==> config.mk <==
export PLATFORM = ihp-sg13g2
export DESIGN_NAME = icache_dm_burst
export DESIGN_NICKNAME = d
export VERILOG_FILES = /design/src/rtl/icache_dm_burst.sv
export SDC_FILE = /design/constraint.sdc
export NUM_CORES = 2
export LEC_CHECK = 0
export ABC_CLOCK_PERIOD_IN_PS = 2400
export BUFFER_PORTS_ARGS = -buffer_cell sg13g2_buf_2
export CORE_UTILIZATION = 61
export DETAILED_ROUTE_END_ITERATION = 10
export MAX_ROUTING_LAYER = Metal4
export PLACE_DENSITY_LB_ADDON = 0.12
export SYNTH_ARGS = -nofsm -noshare
export SYNTH_HDL_FRONTEND = slang
export SYNTH_SLANG_ARGS = --single-unit
export TNS_END_PERCENT = 100
==> constraint.sdc <==
create_clock -name iCLK -period 2.4 [get_ports iCLK]
set_clock_uncertainty 0.05 [all_clocks]
set_input_delay 0.36 -clock iCLK [delete_from_list [all_inputs] [get_ports iCLK]]
set_output_delay 0.36 -clock iCLK [all_outputs]
set_load 0.1 [all_outputs]
==> src/rtl/icache_dm_burst.sv <==
// Direct-mapped instruction cache with burst line refill from a fixed-latency ROM.
// Hits respond one cycle after acceptance. Misses stall until the whole line is refilled.
module icache_dm_burst #(
   parameter int ADDR_W  = 8,
   parameter int DATA_W  = 32,
   parameter int LINES   = 16,
   parameter int WORDS   = 4,
   parameter int ROM_LAT = 1,
   parameter int CNT_W   = 16
) (
   input  logic              iCLK,
   input  logic              iRST,
   input  logic              req_valid,
   input  logic [ADDR_W-1:0] req_addr,
   output logic              req_ready,
   input  logic              flush,
   output logic              resp_valid,
   output logic [DATA_W-1:0] resp_data,
   output logic              rom_rd,
   output logic [ADDR_W-1:0] rom_addr,
   input  logic [DATA_W-1:0] rom_result,
   output logic [CNT_W-1:0]  hit_cnt,
   output logic [CNT_W-1:0]  miss_cnt,
   output logic [1:0]        dbg_state
);

   localparam int OFF_W = $clog2(WORDS);
   localparam int IDX_W = $clog2(LINES);
   localparam int TAG_W = ADDR_W - OFF_W - IDX_W;
   localparam int CW    = (WORDS > 1) ? OFF_W : 1;
   localparam int DEPTH = LINES * WORDS;
   localparam int DA_W  = $clog2(DEPTH);

   typedef enum logic [1:0] {S_IDLE = 2'd0, S_REFILL = 2'd1, S_RESP = 2'd2} state_t;

   state_t              state_q, state_d;
   logic [LINES-1:0]    valid_q;
   logic [TAG_W-1:0]    tag_mem  [LINES];
   logic [DATA_W-1:0]   data_mem [DEPTH];
   logic [ADDR_W-1:0]   r_addr;
   logic [CW-1:0]       issue_cnt, cap_cnt;
   logic [ROM_LAT-1:0]  cap_pipe;

   logic [CW-1:0]       req_off, r_off;
   logic [IDX_W-1:0]    req_idx, r_idx;
   logic [TAG_W-1:0]    req_tag, r_tag;
   logic                lookup_hit, hit_acc, miss_acc, cap_now, last_issue, last_cap;

   function automatic logic [DA_W-1:0] mem_addr(input logic [IDX_W-1:0] idx,
                                                input logic [CW-1:0] off);
      return DA_W'(idx) * DA_W'(WORDS) + DA_W'(off);
   endfunction

   assign req_off = CW'(req_addr & ADDR_W'(WORDS - 1));
   assign req_idx = IDX_W'(req_addr >> OFF_W);
   assign req_tag = TAG_W'(req_addr >> (OFF_W + IDX_W));
   assign r_off   = CW'(r_addr & ADDR_W'(WORDS - 1));
   assign r_idx   = IDX_W'(r_addr >> OFF_W);
   assign r_tag   = TAG_W'(r_addr >> (OFF_W + IDX_W));

   // Request handshake: a request transfers in any cycle where req_valid && req_ready.
   // There is no response backpressure. A transfer yields exactly one resp_valid pulse, in order.
   assign lookup_hit = valid_q[req_idx] && (tag_mem[req_idx] == req_tag);
   assign hit_acc    = req_valid && req_ready && lookup_hit;
   assign miss_acc   = req_valid && req_ready && !lookup_hit;
   assign cap_now    = (state_q == S_REFILL) && cap_pipe[ROM_LAT-1];
   assign last_issue = (issue_cnt == CW'(WORDS - 1));
   assign last_cap   = cap_now && (cap_cnt == CW'(WORDS - 1));

   always_ff @(posedge iCLK) begin
      if (iRST) state_q <= S_IDLE;
      else      state_q <= state_d;
   end

   always_comb begin
      state_d = state_q;
      case (state_q)
         S_IDLE:   if (miss_acc) state_d = S_REFILL;
         S_REFILL: if (last_cap) state_d = S_RESP;
         S_RESP:   state_d = S_IDLE;
         default:  state_d = S_IDLE;
      endcase
   end

   always_comb begin
      req_ready = (state_q == S_IDLE) && !flush && !iRST;
      dbg_state = state_q;
   end

   // cap_pipe delays each issue strobe by ROM_LAT, marking cycles where rom_result is valid.
   always_ff @(posedge iCLK) begin
      if (iRST) begin
         valid_q    <= '0;
         resp_valid <= 1'b0;
         resp_data  <= '0;
         rom_rd     <= 1'b0;
         rom_addr   <= '0;
         hit_cnt    <= '0;
         miss_cnt   <= '0;
         r_addr     <= '0;
         issue_cnt  <= '0;
         cap_cnt    <= '0;
         cap_pipe   <= '0;
      end else begin
         resp_valid  <= 1'b0;
         cap_pipe[0] <= rom_rd;
         for (int i = 1; i < ROM_LAT; i++) cap_pipe[i] <= cap_pipe[i-1];

         if ((state_q == S_IDLE) && flush) valid_q <= '0;

         if (hit_acc) begin
            resp_valid <= 1'b1;
            resp_data  <= data_mem[mem_addr(req_idx, req_off)];
            hit_cnt    <= hit_cnt + CNT_W'(1);
         end

         if (miss_acc) begin
            miss_cnt  <= miss_cnt + CNT_W'(1);
            r_addr    <= req_addr;
            rom_rd    <= 1'b1;
            rom_addr  <= req_addr & ~ADDR_W'(WORDS - 1);
            issue_cnt <= '0;
            cap_cnt   <= '0;
         end

         if ((state_q == S_REFILL) && rom_rd) begin
            if (last_issue) begin
               rom_rd <= 1'b0;
            end else begin
               rom_addr  <= rom_addr + ADDR_W'(1);
               issue_cnt <= issue_cnt + CW'(1);
            end
         end

         if (cap_now) cap_cnt <= cap_cnt + CW'(1);

         // The last word arrives this cycle and has not yet reached data_mem.
         if (last_cap) begin
            valid_q[r_idx] <= 1'b1;
            resp_valid     <= 1'b1;
            resp_data      <= (r_off == CW'(WORDS - 1)) ? rom_result
                                                         : data_mem[mem_addr(r_idx, r_off)];
         end
      end
   end

   always_ff @(posedge iCLK) begin
      if (cap_now) data_mem[mem_addr(r_idx, cap_cnt)] <= rom_result;
      if (last_cap) tag_mem[r_idx] <= r_tag;
   end

endmodule
==> metrics.yaml <==
initial_utilization_pct: 61.38
dpl.hpwl_mm: 464.2
most_numerous_cell_on_the_critical_path: "sg13g2_buf_4"
syn_inst: 8330
grt_start_max_net_pins: 17
drt_pass1_iterations: 7
grt_pass1_vias: 85170
post_route_fraction_of_the_period_consumed_by_the_critical_path_pct: 99.74
switching_share_pct: 17.05
tapcell.inserted: 0
totalWireLength_mm: 609.2
fin_nets: 11630
synth_top_cell_area_share_pct: 49.93
grt_pass1_wl_mm: 835.3
clk-insertion-delay-late_ps: 470
cts_clock_pin_slew_for_the_worst_setup_and_hold_paths_ps: 20
yosys.area.top_type: "sg13g2_dfrbpq_1"
p_leak_uw: 7.997
power_frac_clock_pct: 39.5
overall_via_count_from_detail_route: 86340
cpPeakStageDelay_ps: 460
clkSinkCount: 2185
synth-seq-cells: 2185
yosys_most_used_dff: "sg13g2_dfrbpq_1"
yosys.cell_types.count: 38
layout.cells.non_filler: 11640
crit_path_cell_trace: "buf_4 > nand2b_1 > nor2_1 > buf_4 > and2_1 > buf_8 > buf_2 > mux2_1"
numPortBuffers: 120
weighted_congestion_at_the_end_of_routability_driven_global_placement: 0.7054
groute.usage.overall_pct: 26.42
floorplan.rows: 156
detail_route.drc_violations: 0
worst_setup_path_start_kind: "register"
cell_internal_pwr_uw: 76710
max_clock_freq_mhz: 417.8
clockBufferDepth: 4
final_layout_size_suffix_gt1_share_pct: 10.64
cp_data_required_time_ps: 2700
timing_hold_violations_final: 0
critical_path.top_delay_family: "simple AND/OR/NAND/NOR gates"
sequential_cell_fraction_of_total_power_pct: 54.1
synthesis.area_mm2: 0.2144
cts_tree: "built"
worst_r2r_startpoint: "r_addr[5]$_SDFFE_PP0P_"
place.detailed.instances: 11210
root_buffer: "sg13g2_buf_16"
die_h_um: 627.9
slew-limit-headroom_pct: 67.06
grt_overflow_total: 0
cap_violations: 0
power_per_cell_area_mw_per_mm2: 363.2
cp_slowest_cell: "sg13g2_nand2b_1"
numCtsBuffers: 355
p_switching_uw: 15770
final_antenna_net_count: 0
end_kind: "register"
hold_path.class: "input pin to register"
cp-startpoint: "r_addr[5]$_SDFFE_PP0P_"
comb_power_share_pct: 6.4
worst_hold_startpoint: "rom_result[24]"
final_max_slew_viol_count: 0
drv_fanout: 2
hold_slack_ps: 165.2
finalSetupTns_ps: 0
critical_path.n_buffers_inverters: 4
ioPinCount: 121
failed_checks: "fanout limit"
synth.yosys.seq_area_share_pct: 49.93
core_mm2: 0.3493
routed_via_density: 7.421
floorplan.die_area_mm2: 0.3942
setup.worst_path.class: "register to register"
worst-r2r-cell-count: 8
vdd_drop_max_uv: 9448
run_status: "finished with violations"
tightest_slew_ps: 825.8
worstHoldPathCells: 2
arrival_ps: 2690
number_of_levels_in_the_clock_h_tree: 6
number_of_warning_messages_in_the_yosys_log: 1
critical_path_cell_count: 8
synth.area.top_cells: "sg13g2_dfrbpq_1, sg13g2_mux4_1, sg13g2_mux2_1"
detailedRoute.firstIterationViolations: 8409
floorplan.die.width_um: 627.9
timing.critical_path.fanout_max: 8
number_of_antenna_violations_at_the_first_check_in_global_routing: 9
area_growth_from_synthesis_to_layout_pct: 18.76
final.min_clock_period_ps: 2394
detail_route.wl_per_cell_um: 52.36
setup_viol: 0
syn-mean-instance-area_um2: 25.74
## per-stage QoR
step	utilization (%)	setup WS, ps	cell area, µm²	power [µW]
floorplan	-	34.19	230300	54350
global placement	67.55	-399.9	235900	55910
detailed placement	67.55	-403.2	235900	56020
CTS	72.88	29.57	254600	91880
global route	72.90	-16.44	254600	93760
finish	72.90	6.334	254600	92480
## power by group through the flow
stage	Sequential (µW)	Clock [µW]	Combinational (µW)
after floorplan	50100	0	4220
after global placement	50300	0	5590
after detailed placement	50400	0	5650
after CTS	50000	36100	5720
after global routing	50100	37500	6200
final	50000	36500	5940
## metal layers
metal | routed length [µm] | global-route usage (%) | vias up
Metal3 | 280700 | 31.82 | 4616
Metal5 | 0 | - | -
Metal1 | - | - | 38720
Metal2 | 283300 | 44.88 | 43010
Metal4 | 45260 | 1.258 | 0
## synth_stat cells (62+ instances only)
master and number:
sg13g2_buf_1 385, sg13g2_nand2_1 355, sg13g2_nand3_1 103, sg13g2_mux2_1 2117
sg13g2_a21oi_1 146, sg13g2_nor2_1 169, sg13g2_a221oi_1 85, sg13g2_mux4_1 1048
sg13g2_inv_1 62, sg13g2_buf_4 314, sg13g2_buf_2 311, sg13g2_nor3_1 66
sg13g2_dfrbpq_1 2185, sg13g2_o21ai_1 348, sg13g2_nand2b_1 116, sg13g2_a22oi_1 180
## final timing paths
path | slack [ps] | end
worst min register to register | 240 | data_mem[49][4]$_DFFE_PP_
worst max register to register | 6 | data_mem[31][16]$_DFFE_PP_
worst min-delay path | 170 | data_mem[44][24]$_DFFE_PP_
worst max-delay path | 6 | data_mem[31][16]$_DFFE_PP_
## sequential cells by signal (all words and copies together) (netlist names), 2 cells and up
| name | count |
|---|---|
| data_mem | 2048 |
| resp_data | 32 |
| tag_mem | 32 |
| hit_cnt | 16 |
| miss_cnt | 16 |
| valid_q | 16 |
| r_addr | 8 |
| rom_addr | 8 |
| cap_cnt | 2 |
| dbg_state | 2 |
| issue_cnt | 2 |
## layout by cell type, fill, tap and decap left out, types with 22 or more instances in the layout
master and instances:
sg13g2_inv_1 62, sg13g2_buf_16 407, sg13g2_nor2b_1 55, sg13g2_a21o_1 37
sg13g2_nand4_1 43, sg13g2_a221oi_1 85, sg13g2_and2_1 46, sg13g2_nand3_1 103
sg13g2_nor2_1 163, sg13g2_nand2_1 354, sg13g2_buf_8 113, sg13g2_tiehi 2185
sg13g2_buf_2 492, sg13g2_buf_4 194, sg13g2_mux2_1 2117, sg13g2_a21oi_1 145
sg13g2_nor3_1 66, sg13g2_mux4_1 1048, sg13g2_buf_1 945, sg13g2_dfrbpq_1 2182
sg13g2_o21ai_1 348, sg13g2_nand2b_1 116, sg13g2_a22oi_1 180, sg13g2_dlygate4sd3_1 22
## final cells by class
class / instances / area (µm²)
tie cells: 2185 / 15860
fillers: 13550 / 94660
flip-flops and latches: 2185 / 107000
repair buffers: 1771 / 17390
multi-input cells: 5026 / 95730
clock buffers: 402 / 18230
inverters: 64 / 353.8
clock inverters: 1 / 5.443
diodes: 1 / 5.443
## timing repair
item,in CTS,in global routing
cloned,0,0
setup buffers,0,2
pin swaps,0,1
gates resized for setup,5,15
hold buffers,22,0
setup endpoints to repair,58,60
hold endpoints to repair,63,0
## cells by family after synthesis
family	share of synthesized area, %
compound gates	3.796
other cells	0.003385
mux	36.54
buf+inv	5.444
flops	49.93
simple gates	4.255
xor+xnor	0.03385
Note: power is estimated with default switching activity, not from simulation.
